===== src/rtl/instr_fetch_unit.sv =====
// Instruction fetch unit for the RV32I core.
// Owns the PC, issues one word read at a time to instruction memory, holds the
// returned instruction for decode, and selects the next PC on retirement.
// Optional feature: define IFU_PERF_EN to build the retired/stall counters;
// without it both counter outputs are tied to zero and no counter flops exist.
module instr_fetch_unit #(
   parameter logic [31:0] RESET_PC  = 32'h0000_0000,  // bits [1:0] must be zero
   parameter logic [31:0] NOP_INSTR = 32'h0000_0013   // addi x0,x0,0
) (
   input  logic        clk_i,
   input  logic        rst_ni,
   // Instruction memory
   output logic        imem_req_o,
   output logic [31:0] imem_addr_o,
   input  logic        imem_rvalid_i,
   input  logic [31:0] imem_rdata_i,
   // Decode / datapath
   output logic [31:0] instr_o,
   output logic        instr_valid_o,
   input  logic        instr_ready_i,
   input  logic        br_sel_i,
   input  logic [31:0] alu_data_i,
   output logic [31:0] pc_o,
   output logic [31:0] pc_four_o,
   // Performance counters
   output logic [31:0] retired_o,
   output logic [31:0] stall_o
);

   typedef enum logic [1:0] {
      StRst   = 2'd0,
      StFetch = 2'd1,
      StHold  = 2'd2
   } state_e;

   state_e      state_q, state_d;
   logic [31:0] pc_q, pc_d;
   logic [31:0] instr_q, instr_d;
   logic [31:0] pc_plus4;
   logic [31:0] br_target;
   logic        retire;
   logic        fetch_wait;

   // Target bits [1:0] are dropped on purpose (JALR bit-0 clear, word alignment).
   logic        unused_alu_lsb;
   assign unused_alu_lsb = ^alu_data_i[1:0];

   assign pc_plus4  = pc_q + 32'd4;
   assign br_target = {alu_data_i[31:2], 2'b00};

   // Next-state and datapath decisions; rvalid outside FETCH is ignored.
   always_comb begin
      state_d    = state_q;
      pc_d       = pc_q;
      instr_d    = instr_q;
      retire     = 1'b0;
      fetch_wait = 1'b0;
      unique case (state_q)
         StRst: begin
            state_d = StFetch;
         end
         StFetch: begin
            if (imem_rvalid_i) begin
               instr_d = imem_rdata_i;
               state_d = StHold;
            end else begin
               fetch_wait = 1'b1;
            end
         end
         StHold: begin
            if (instr_ready_i) begin
               retire  = 1'b1;
               pc_d    = br_sel_i ? br_target : pc_plus4;
               instr_d = NOP_INSTR;
               state_d = StFetch;
            end
         end
         default: begin
            state_d = StRst;
         end
      endcase
   end

   // State, PC and held-instruction registers.
   always_ff @(posedge clk_i or negedge rst_ni) begin
      if (!rst_ni) begin
         state_q <= StRst;
         pc_q    <= RESET_PC;
         instr_q <= NOP_INSTR;
      end else begin
         state_q <= state_d;
         pc_q    <= pc_d;
         instr_q <= instr_d;
      end
   end

   // Outputs decode directly from the registered state, so an async reset
   // drops the request without waiting for a clock edge.
   assign imem_req_o    = (state_q == StFetch);
   assign imem_addr_o   = pc_q;
   assign instr_valid_o = (state_q == StHold);
   assign instr_o       = instr_q;
   assign pc_o          = pc_q;
   assign pc_four_o     = pc_plus4;

`ifdef IFU_PERF_EN
   logic [31:0] retired_q;
   logic [31:0] stall_q;

   // Retired-instruction and fetch-wait counters, both wrap modulo 2^32.
   always_ff @(posedge clk_i or negedge rst_ni) begin
      if (!rst_ni) begin
         retired_q <= 32'd0;
         stall_q   <= 32'd0;
      end else begin
         if (retire) begin
            retired_q <= retired_q + 32'd1;
         end
         if (fetch_wait) begin
            stall_q <= stall_q + 32'd1;
         end
      end
   end

   assign retired_o = retired_q;
   assign stall_o   = stall_q;
`else
   logic unused_perf;
   assign unused_perf = retire ^ fetch_wait;

   assign retired_o = 32'd0;
   assign stall_o   = 32'd0;
`endif

endmodule


===== config.mk =====
export PLATFORM = asap7
export DESIGN_NAME = instr_fetch_unit
export DESIGN_NICKNAME = d
export VERILOG_FILES = /design/src/rtl/instr_fetch_unit.sv
export SDC_FILE = /design/constraint.sdc
export NUM_CORES = 1
export LEC_CHECK = 0
export BUFFER_PORTS_ARGS = -buffer_cell BUFx2_ASAP7_75t_R
export CAP_MARGIN = 20
export CORE_MARGIN = 1
export CORE_UTILIZATION = 43
export CORNER = TC
export CTS_BUF_LIST = BUFx2_ASAP7_75t_R BUFx4_ASAP7_75t_R BUFx8_ASAP7_75t_R
export DETAILED_ROUTE_END_ITERATION = 8
export GPL_TIMING_DRIVEN = 0
export PLACE_DENSITY = 0.79
export RECOVER_POWER = 25
export SETUP_SLACK_MARGIN = 5.0
export SYNTH_ARGS = -nofsm -noshare
export SYNTH_HDL_FRONTEND = slang
export SYNTH_SLANG_ARGS = --single-unit

===== constraint.sdc =====
# times in ps, capacitances in fF
create_clock -name clk_i -period 330 [get_ports clk_i]
set_input_delay 33 -clock clk_i [delete_from_list [all_inputs] [get_ports clk_i]]
set_output_delay 33 -clock clk_i [all_outputs]
set_load 5 [all_outputs]

Word level (Yosys, flattened, before mapping)
Index checks and enable logic that the tools add are counted.

word-level totals
  bits in registers = 66
  input bits = 69
  output and inout bits = 194
  word-level logic and storage cells = 20

cells by class
  add/sub/neg operators = 1
  equal/unequal tests = 4
  muxes and demuxes = 7
  reduce and logical (&&, ||, !) cells = 5

operators by type and width
  operator               count
  $mux 32                3
  $pmux 32 s2            1
  $add 32x3->32 const B  1
  $pmux 2 s3             1
  $mux 2                 2
  $ne 2x1->1 const B     2
  $reduce_and 2->1       2
  $reduce_and 3->1       1
  $eq 2x1->1 const B     1
  $eq 2x2->1 const B     1
  $logic_not 2->1        1
  $reduce_bool 2->1      1

Longest topological paths before layout
Gate-level depths: netlist of the first run.

  word-level depth = 3
  mapped depth = 9
  depth with buffers taken out = 5

Least setup slack after synthesis of the first run
Ideal clock, no wire load.

  path kind = register to output
  start point = register pc_q[2], in the netlist imem_addr_o[2]
  end point = output pc_four_o[31]
  arrival time = 355.8 ps
  required time = 297.0 ps
  slack = -58.8 ps
  stages on the path, launching flop included = 10
  path buffers = 4
  path through = DFFASRHQNx1 BUFx6f OR5x1 BUFx6f OR4x1 BUFx6f OR4x1 BUFx6f NOR2x1 XNOR2x2

between the ends
  longest elaborated chain between the ends = 1

ends and longest elaborated chain
  item                    RTL line  source
  from (decl)             37        logic [31:0] pc_q, pc_d;
  from (signal assigned)  92        pc_q <= pc_d;
  $add 32x3->32           48        assign pc_plus4 = pc_q + 32'd4;
  to (decl)               24        output logic [31:0] pc_four_o,

No other way between the ends.

Worst setup path in the final report of the first run
  start point = register pc_q[6], in the netlist imem_addr_o[6]
  end point = output pc_four_o[31]

The elaborated chain is that of the path after synthesis.

==> results of run 1 <==
## cell families after synthesis
logic type,after synthesis,synth area share
buffers and inverters,200,0.2045
AO/OA/AOI/OAI,121,0.2200
AND/OR/NAND/NOR,92,0.1397
flip-flops,64,0.3906
XOR/XNOR,17,0.04390
other,2,0.001408
## routing by layer
layer | GRT usage | up-vias | part of all wire
M1 | - | 2243 | -
M6 | 0 | 0 | 0
M2 | 0.2312 | 3043 | 0.32
M7 | 0 | - | 0
M5 | 0.04648 | 0 | 0.064
M3 | 0.2054 | 574 | 0.45
M4 | 0.05408 | 150 | 0.16
## sequential cells by signal, indices dropped and copies added (netlist names)
name,count
imem_addr_o,30
instr_o,32
state_q,2
## how the worst max path moves through the flow
| stage | endpoint | start | depth (start not counted) | slack (ps) |
|---|---|---|---|---|
| after detailed placement | pc_four_o[31] | imem_addr_o[4] | 9 | -61 |
| after global placement | pc_four_o[31] | imem_addr_o[4] | 9 | -63 |
| after global routing | pc_four_o[31] | imem_addr_o[6] | 9 | -111 |
| final | pc_four_o[31] | imem_addr_o[6] | 9 | -100 |
| after floorplan | pc_four_o[31] | imem_addr_o[2] | 9 | -59 |
| after CTS | pc_four_o[31] | imem_addr_o[2] | 10 | -118 |
## critical path: stages, from the launching register on
cell         delay (ps)
DFFASRHQNx1          66
OR5x1                55
BUFx6f               22
OR4x1                37
BUFx6f               21
OR4x1                40
BUFx6f               21
NOR2x1               10
XNOR2x2              38
BUFx6f               20
## layout by cell type (no fill, tap or decap), drive strengths merged, types with 9 or more instances in the layout
cell type / instances
BUF: 401
INV: 81
TIELO: 70
DFFASRHQN: 64
TIEHI: 64
AO21: 38
AO22: 31
OR3: 20
OA21: 19
AND2: 18
OR4: 17
XNOR2: 16
AND3: 13
OAI21: 9
## through the flow
step                      cells  TNS [ps]  cell area, sq um  power [W]
after floorplan             628    -407.9             68.45   0.001366
after detailed placement    906    -352.8             84.87   0.001697
after global placement      906    -376.1             84.87   0.001691
after global routing        999     -2160             94.76   0.002019
final                       999     -1821             94.76   0.001958
after CTS                   981     -2364             93.09   0.001933
## final cells by class
class,count,area [sq um]
Buffer,124,9.273
Inverter,75,3.281
Clock buffer,9,0.9185
Fill cell,789,47.66
Tap cell,88,2.566
Multi-Input combinational cell,230,25.63
Tie cell,134,5.861
Clock inverter,7,0.8748
Timing Repair Buffer,268,22.09
Sequential cell,64,24.26
## power groups by stage
stage	Combinational, W	Sequential, W	Clock (W)
after floorplan	0.000900	0.000466	0
after global placement	0.00122	0.000475	0
after detailed placement	0.00122	0.000478	0
after CTS	0.00130	0.000466	0.000162
after global routing	0.00138	0.000473	0.000170
final	0.00133	0.000466	0.000160
## timing repair
action,4_1_cts,5_1_grt
setup endpoints to repair,31,47
gates resized for setup,66,10
pin swaps,25,19
hold buffers,36,5
setup buffers,23,15
hold endpoints to repair,37,11
==> summary.txt, run 1 <==
CTS
  – CTS root buf: BUFx4
  – Clk slew on worst S/H paths: 26 ps
  – # H-tree levels: 3
  – Worst-skew pair later-pin latency: 64 ps
  – Clk buf depth: 2
  – Clock sink count: 64
  – Clock buffer count from CTS: 9
  – CTS tree: done

Timing
  – Crit path time final: 429.8 ps
  – Final hold viol count: 0
  – WHS: 3.276 ps
  – Worst Max-Slew Pin Slew: 142.3 ps
  – Fmax: 2.327 GHz
  – Final period util: 1.302
  – Worst Slack Setup Final: -99.78 ps
  – Slew margin rel.: 0.5553
  – Clock Skews: 4.434 ps
  – # setup viols final: 32
  – Final Max Slew Viols: 0
  – Unrepaired setup endpoints after global routing: yes

Synthesis
  – Top cell type's share of synthesized area: 0.3906
  – Synth Instances: 496
  – Synth Warn #: 1
  – Primary FF master, synth: DFFASRHQNx1
  – Post-synth top cells: BUFx2, INVx1, DFFASRHQNx1
  – Top-count cell post-synth: BUFx2
  – Synth Cell Area: 62.11 sq um
  – Yosys reg bits: 64
  – Sequential-to-total area share from yosys stat: 0.3906
  – Yosys cell types: 34
  – Post-Syn Area per Cell: 0.1252 sq um
  – Asr flop ratio synth: 1.000
  – Ranking of synthesized cells by area: DFFASRHQNx1, BUFx2, AO22x1
  – Area leader, netlist: DFFASRHQNx1

Placed design
  – Pre-CTS setup slack: -61.29 ps
  – GP Congestion: 0.5751
  – # port buffers: 190
  – Dpl hpwl: 1321 microns

Pwr
  – Clock Power Share: 0.082
  – Sw Ratio: 0.4915
  – PwrDens: 20660 nW/um^2
  – Net switching power of the design: 0.0009623 W
  – Power share of the sequential group: 0.238
  – Leak: 78.74 nW
  – P_int: 0.0009956 W
  – Combinational power share: 0.680
  – Max VDD drop: 4.308 mV

Die
  – DIE HEIGHT: 14.02 microns
  – Starting density of the core: 0.4361
  – Top Ports: 263
  – Die Wd: 14.02 microns
  – Die ar.: 196.5 sq um
  – Core ar.: 142.4 sq um
  – Site Rows: 44

Global route
  – Gr usage total: 0.1089
  – Grt total ovfl: 0
  – Global-route wire length before repair: 2726 microns
  – Number of global-route vias before repair: 5463
  – Largest net degree at the start of global routing: 65

Setup path
  – Worst r2r src: imem_addr_o[6]
  – CP endpoint kind: output port
  – Worst endpoint required time: 297 ps
  – Crit path max fanout: 3
  – Crit path DAT: 397 ps
  – R2r worst-path depth: 9
  – Critical path class: register to output port
  – FF-to-FF End: imem_addr_o[21]
  – Reg2Reg Setup Slack: -22 ps
  – Startpoint types: register

Detailed routing
  – M3 wire length: 825 microns
  – Vias per inst: 6.016
  – DR pass1 iterations: 4
  – Remaining antenna violation count: 0
  – M4 routed WL: 301 microns
  – Final WL: 1831 microns
  – Vias: 6010
  – Iter 0 DRT Violations: 98
  – M2 WL: 585 microns
  – Drt wl/cell: 1.833 microns
  – Residual DRC: 0

Flow run
  – Max_cap viols: 0

Worst hold path
  – Hold Path Origin: alu_data_i[4]
  – Hold endpoint: imem_addr_o[4]
  – WHS Path Cells: 4
  – Hold Path Class: input pin to register

Final layout
  – Inserted Diodes: 0
  – Post-Route Utilization: 0.6653
  – Final nets: 975
  – Area grow syn2layout: 52.56%
  – Ratio of cells with drive above 1 in the final layout: 0.5214

Outcome
  – Failing checks: negative setup slack
  – Status: finished, violations left
Power figures use the tool's default switching activity.
==> run 2: changes to the inputs <==
--- a/config.mk
+++ b/config.mk
@@ -6,14 +6,13 @@
 export NUM_CORES = 1
 export LEC_CHECK = 0
 export BUFFER_PORTS_ARGS = -buffer_cell BUFx2_ASAP7_75t_R
-export CAP_MARGIN = 20
 export CORE_MARGIN = 1
 export CORE_UTILIZATION = 43
 export CORNER = TC
 export CTS_BUF_LIST = BUFx2_ASAP7_75t_R BUFx4_ASAP7_75t_R BUFx8_ASAP7_75t_R
 export DETAILED_ROUTE_END_ITERATION = 8
 export GPL_TIMING_DRIVEN = 0
-export PLACE_DENSITY = 0.79
+export PLACE_DENSITY = 0.91
 export RECOVER_POWER = 25
 export SETUP_SLACK_MARGIN = 5.0
 export SYNTH_ARGS = -nofsm -noshare
==> summary.txt, run 2 (synthesis gave the netlist of run 1 again) <==
Timing
  – Final hold viol count: 0 (unchanged)
  – Final Max Slew Viols: 0 (unchanged)
  – Clock Skews: 4.429 ps (was 4.434 ps)
  – # setup viols final: 32 (unchanged)
  – Worst Slack Setup Final: -90.65 ps (was -99.78 ps)
  – Crit path time final: 420.6 ps (was 429.8 ps)
  – Final period util: 1.275 (was 1.302)
  – Slew margin rel.: 0.5444 (was 0.5553)
  – Fmax: 2.377 GHz (was 2.327 GHz)
  – WHS: 3.932 ps (was 3.276 ps)
  – Unrepaired setup endpoints after global routing: yes (unchanged)
  – Worst Max-Slew Pin Slew: 145.8 ps (was 142.3 ps)

Detailed routing
  – Drt wl/cell: 1.886 microns (was 1.833 microns)
  – DR pass1 iterations: 4 (unchanged)
  – Remaining antenna violation count: 0 (unchanged)
  – Iter 0 DRT Violations: 94 (was 98)
  – Vias per inst: 6.046 (was 6.016)
  – Final WL: 1882 microns (was 1831 microns)
  – Vias: 6034 (was 6010)
  – Residual DRC: 0 (unchanged)

Final layout
  – Most frequent cells in the layout: BUFx2, INVx1, TIELOx1 (unchanged)
  – Inserted Diodes: 0 (unchanged)
  – Number of flip-flops in the largest register: 32 (unchanged)
  – Final nets: 974 (was 975)
  – Fill cells: 691 (was 789)
  – Most common cell after layout, fill and taps aside: BUFx2 (unchanged)
  – Area grow syn2layout: 52.53% (was 52.56%)
  – Ratio of cells with drive above 1 in the final layout: 0.5242 (was 0.5214)
  – Design area: 94.74 sq um (was 94.76 sq um)

Setup path
  – CP endpoint kind: output port (unchanged)
  – Crit path max fanout: 4 (was 3)
  – Reg2Reg Setup Slack: -32 ps (was -22 ps)
  – Worst r2r src: imem_addr_o[6] (unchanged)
  – Critical path class: register to output port (unchanged)
  – Worst endpoint required time: 297 ps (about the same)
  – FF-to-FF End: imem_addr_o[31] (was imem_addr_o[21])
  – R2r worst-path depth: 9 (unchanged)
  – Startpoint types: register (unchanged)
  – Crit path DAT: 388 ps (was 397 ps)

Global route
  – Global-route wire length before repair: 2769 microns (was 2726 microns)
  – Gr usage total: 0.1113 (was 0.1089)
  – Grt peak-use layer: M3 (was M2)
  – Number of global-route vias before repair: 5648 (was 5463)
  – M2 Use GR: 0.2204 (was 0.2312)
  – M3 Usage GRT: 0.2207 (was 0.2054)
  – Largest net degree at the start of global routing: 65 (unchanged)
  – Grt total ovfl: 0 (unchanged)
  – M4 Track Usage GR: 0.04472 (was 0.05408)

Pwr
  – Sw Ratio: 0.4851 (was 0.4915)
  – PwrDens: 20810 nW/um^2 (was 20660 nW/um^2)
  – Combinational power share: 0.686 (was 0.680)
  – Leak: 79.01 nW (was 78.74 nW)
  – Pwr Total: 0.001971 W (was 0.001958 W)
  – Net switching power of the design: 0.0009562 W (was 0.0009623 W)
  – Clock Power Share: 0.079 (was 0.082)
  – Power share of the sequential group: 0.235 (was 0.238)
  – P_int: 0.001015 W (was 0.0009956 W)
  – Max VDD drop: 4.477 mV (was 4.308 mV)

Flow run
  – Max_cap viols: 0 (unchanged)

CTS
  – CTS tree: done (unchanged)
  – Worst-skew pair later-pin latency: 63 ps (was 64 ps)
  – CTS root buf: BUFx4 (unchanged)
  – Clock sink count: 64 (unchanged)
  – Clock buffer count from CTS: 9 (unchanged)
  – Clk buf depth: 2 (unchanged)
  – # H-tree levels: 3 (unchanged)
  – Clk slew on worst S/H paths: 22 ps (was 26 ps)

Placed design
  – Pre-CTS setup slack: -61.39 ps (was -61.29 ps)
  – Dpl hpwl: 1396 microns (was 1321 microns)
  – # port buffers: 190 (unchanged)
  – GP Congestion: 0.5608 (was 0.5751)
  – DP Area: 84.87 sq um (unchanged)

Die
  – DIE HEIGHT: 14.02 microns (unchanged)
  – Starting density of the core: 0.4361 (unchanged)
  – Die Wd: 14.02 microns (unchanged)
  – Core ar.: 142.4 sq um (unchanged)
  – Site Rows: 44 (unchanged)
  – Die ar.: 196.5 sq um (unchanged)
  – Top Ports: 263 (unchanged)

Worst hold path
  – Hold Path Class: input pin to register (unchanged)
  – Hold Path Origin: imem_rdata_i[0] (was alu_data_i[4])
  – WHS Path Cells: 4 (unchanged)
  – Hold endpoint: instr_o[0] (was imem_addr_o[4])

Outcome
  – Status: finished, violations left (unchanged)
  – Failing checks: negative setup slack (unchanged)
-- run 2: layout make-up --
class	count	area, sq um	area share
multi-input combinational	230	25.78	0.2721
sequential	64	24.26	0.2561
timing repair buffer	268	22.32	0.2356
buffer	123	9.127	0.09634
tie	134	5.861	0.06187
inverter	75	3.281	0.03463
tap	88	2.566	0.02709
clock buffer	11	1.166	0.01231
clock inverter	5	0.3791	0.004001
-- run 2: repair_timing --
item,CTS,global route
gates resized for setup,73,19
setup buffers,22,22
hold endpoints to repair,34,15
hold buffers,34,3
setup endpoints to repair,30,45
pin swaps,16,31
-- run 2: how the worst max path moves through the flow --
stage | slack (ps) | depth (start not counted) | to | start
3_5_place_dp | -61 | 10 | pc_four_o[31] | imem_addr_o[2]
4_1_cts | -110 | 10 | pc_four_o[31] | imem_addr_o[2]
5_1_grt | -97 | 8 | pc_four_o[31] | imem_addr_o[6]
3_3_place_gp | -61 | 10 | pc_four_o[31] | imem_addr_o[2]
2_1_floorplan | -59 | 9 | pc_four_o[31] | imem_addr_o[2]
6_report | -91 | 8 | pc_four_o[31] | imem_addr_o[6]
-- run 2: metal layers --
metal	wire length [microns]	up-vias
M7	0	-
M6	0	0
M5	172	0
M4	232	196
M3	901	560
M2	575	3036
M1	-	2242
-- run 2: per-stage QoR --
step | instances | setup TNS [ps] | utilization
after floorplan | 628 | -407.9 | -
after global placement | 906 | -367.7 | 0.5959
after detailed placement | 906 | -370.6 | 0.5959
after CTS | 978 | -2057 | 0.6503
after global routing | 998 | -1783 | 0.6652
final | 998 | -1598 | 0.6652
-- run 2: power by group through the flow --
stage	Combinational [W]	Sequential (W)	Clock [W]
after floorplan	0.000900	0.000466	0
after global placement	0.00121	0.000475	0
after detailed placement	0.00122	0.000477	0
after CTS	0.00131	0.000466	0.000157
after global routing	0.00140	0.000470	0.000165
final	0.00135	0.000463	0.000156
-- run 2: critical path: stages (launching register included) --
cell and delay (ps):
DFFASRHQNx1 65, OR5x1 63, OR4x1 44, BUFx6f 21, OR4x1 40, BUFx6f 21, NOR2x2 9, XNOR2x2 37
BUFx6f 20
==> run 3: changes to the inputs <==
--- a/config.mk
+++ b/config.mk
@@ -7,12 +7,12 @@
 export LEC_CHECK = 0
 export BUFFER_PORTS_ARGS = -buffer_cell BUFx2_ASAP7_75t_R
 export CORE_MARGIN = 1
-export CORE_UTILIZATION = 43
+export CORE_UTILIZATION = 34
 export CORNER = TC
 export CTS_BUF_LIST = BUFx2_ASAP7_75t_R BUFx4_ASAP7_75t_R BUFx8_ASAP7_75t_R
 export DETAILED_ROUTE_END_ITERATION = 8
 export GPL_TIMING_DRIVEN = 0
-export PLACE_DENSITY = 0.91
+export PLACE_DENSITY = 0.78
 export RECOVER_POWER = 25
 export SETUP_SLACK_MARGIN = 5.0
 export SYNTH_ARGS = -nofsm -noshare
==> summary.txt, run 3 (synthesis gave the netlist of run 1 again) <==
Die
  – Die ar.: 240.7 sq um (was 196.5 sq um)
  – DIE HEIGHT: 15.52 microns (was 14.02 microns)
  – Site Rows: 49 (was 44)
  – Top Ports: 263 (unchanged)
  – Core ar.: 177.9 sq um (was 142.4 sq um)
  – Die Wd: 15.52 microns (was 14.02 microns)
  – Starting density of the core: 0.3492 (was 0.4361)

Final layout
  – Fill cells: 976 (was 691)
  – Most frequent cells in the layout: BUFx2, INVx1, TIELOx1 (unchanged)
  – Number of flip-flops in the largest register: 32 (unchanged)
  – Area grow syn2layout: 52.75% (was 52.53%)
  – Post-Route Utilization: 0.5333 (was 0.6652)
  – Final nets: 976 (was 974)
  – Ratio of cells with drive above 1 in the final layout: 0.5219 (was 0.5242)
  – Storage cell area: 24.26 sq um (unchanged)
  – Multi-input gate area: 25.69 sq um (was 25.78 sq um)
  – Most common cell after layout, fill and taps aside: BUFx2 (unchanged)
  – Inserted Diodes: 0 (unchanged)

Worst hold path
  – Hold Path Class: input pin to register (unchanged)
  – Hold Path Origin: alu_data_i[15] (was imem_rdata_i[0])
  – WHS Path Cells: 3 (was 4)

Global route
  – Global-route wire length before repair: 2803 microns (was 2769 microns)
  – Number of global-route vias before repair: 5495 (was 5648)
  – Largest net degree at the start of global routing: 65 (unchanged)
  – Gr usage total: 0.09204 (was 0.1113)
  – Grt total ovfl: 0 (unchanged)

CTS
  – Clock sink count: 64 (unchanged)
  – CTS tree: done (unchanged)
  – Worst-skew pair later-pin latency: 63 ps (about the same)
  – CTS root buf: BUFx4 (unchanged)
  – Clock buffer count from CTS: 9 (unchanged)
  – Clk slew on worst S/H paths: 21 ps (was 22 ps)
  – Clk buf depth: 2 (unchanged)
  – # H-tree levels: 3 (unchanged)

Pwr
  – PwrDens: 20470 nW/um^2 (was 20810 nW/um^2)
  – Max VDD drop: 4.104 mV (was 4.477 mV)
  – Leak: 78.86 nW (was 79.01 nW)

Timing
  – Unrepaired setup endpoints after global routing: yes (unchanged)
  – Worst Slack Setup Final: -105.2 ps (was -90.65 ps)
  – Final Max Slew Viols: 0 (unchanged)
  – Slew margin rel.: 0.5731 (was 0.5444)
  – Crit path time final: 435.2 ps (was 420.6 ps)
  – # setup viols final: 34 (was 32)
  – Final hold viol count: 0 (unchanged)
  – Clock Skews: 3.611 ps (was 4.429 ps)
  – Setup total negative slack: -1863 ps (was -1598 ps)
  – Fmax: 2.298 GHz (was 2.377 GHz)
  – Final period util: 1.319 (was 1.275)
  – Worst Max-Slew Pin Slew: 136.6 ps (was 145.8 ps)
  – WHS: 3.984 ps (was 3.932 ps)

Setup path
  – Crit path max fanout: 4 (unchanged)
  – Worst endpoint required time: 297 ps (about the same)
  – CP max stage delay: 73 ps (was 65 ps)
  – Crit-path most repeated cell: BUFx6f (unchanged)
  – Startpoint types: register (unchanged)
  – Critical path origin: imem_addr_o[5] (was imem_addr_o[6])
  – Crit path DAT: 402 ps (was 388 ps)
  – R2r worst-path depth: 10 (was 9)
  – Critical path class: register to output port (unchanged)
  – CP endpoint kind: output port (unchanged)
  – CP cell instances: OR5x1 -> BUFx6f -> OR4x1 -> BUFx6f -> OR4x1 -> BUFx6f -> NOR2x1 -> XNOR2x2 -> BUFx6f (was OR5x1 -> OR4x1 -> BUFx6f -> OR4x1 -> BUFx6f -> NOR2x2 -> XNOR2x2 -> BUFx6f)
  – Reg2Reg Setup Slack: -32 ps (about the same)
  – CP max stage cell: DFFASRHQNx1 (unchanged)
  – Worst r2r src: imem_addr_o[5] (was imem_addr_o[6])

Detailed routing
  – Final WL: 1889 microns (was 1882 microns)
  – Residual DRC: 0 (unchanged)
  – Vias per inst: 5.944 (was 6.046)
  – Drt wl/cell: 1.870 microns (was 1.886 microns)
  – DR pass1 iterations: 4 (unchanged)
  – Vias: 6003 (was 6034)
  – Iter 0 DRT Violations: 117 (was 94)
  – Remaining antenna violation count: 0 (unchanged)

Outcome
  – Status: finished, violations left (unchanged)
  – Failing checks: negative setup slack (unchanged)

Flow run
  – Max_cap viols: 0 (unchanged)

Placed design
  – # port buffers: 190 (unchanged)
  – GP Congestion: 0.5742 (was 0.5608)
  – Dpl hpwl: 1436 microns (was 1396 microns)
-- run 3: cell types whose count changed in the layout (fill, tap and decap cells not counted), moves of 2 or more --
cell	change
BUFx2	+7
BUFx3	-2
BUFx4f	+3
BUFx6f	-4
-- run 3: routing by layer --
| layer | global-route usage | wire length, microns | share of wire | vias to the layer above |
|---|---|---|---|---|
| M1 | - | - | - | 2245 |
| M2 | 0.1889 | 617 | 0.33 | 3046 |
| M3 | 0.1750 | 875 | 0.46 | 524 |
| M4 | 0.03636 | 225 | 0.12 | 188 |
| M5 | 0.05364 | 170 | 0.090 | 0 |
| M6 | 0 | 0 | 0 | 0 |
| M7 | 0 | 0 | 0 | - |
-- run 3: worst paths after layout --
kind	end
setup reg to reg	imem_addr_o[31]
max in group asynchronous	instr_o[4]
hold reg to reg	instr_o[4]
hold / removal	imem_addr_o[15]
min in group asynchronous	instr_o[1]
setup / recovery	pc_four_o[31]
-- run 3: area by class of cell --
class                   count  area share
clock buffers              13     0.01383
plain buffers             124     0.09774
flip-flops and latches     64      0.2557
well taps                  98     0.03012
tie cells                 134     0.06178
inverters                  75     0.03458
repair buffers            269      0.2333
clock inverters             3    0.002152
multi-input cells         230      0.2708
-- run 3: worst max-delay path, delay by kind of cell (launching register included) --
kind / cells / cell delay, ps
xor gates and xnor gates: 1 / 38
buffers and inverters: 4 / 85
DFF: 1 / 73
and+or+nand+nor: 4 / 140
-- run 3: stage by stage --
stage	worst slack [ps]	instances	cell area, sq um	total power (W)
2_1_floorplan	-58.71	628	68.45	0.001366
3_3_place_gp	-65.74	916	85.16	0.001695
3_5_place_dp	-63.43	916	85.16	0.001702
4_1_cts	-115.0	989	92.93	0.001935
5_1_grt	-112.0	1010	94.87	0.002005
6_report	-105.2	1010	94.87	0.001942
-- run 3: timing repair --
item                                   in CTS  in global routing
endpoints found under the hold margin      34                 16
setup buffers                              23                 15
setup endpoints to repair                  31                 41
hold buffers                               34                  8
pin swaps                                  16                 18
resized for setup                          67                 10
-- run 3: where the power goes --
| part | internal, W | switching (W) |
|---|---|---|
| Combinational | 0.000549 | 0.000772 |
| Clock | 0.0000709 | 0.0000826 |
| Sequential | 0.000380 | 0.0000874 |
| Total | 0.00100 | 0.000942 |
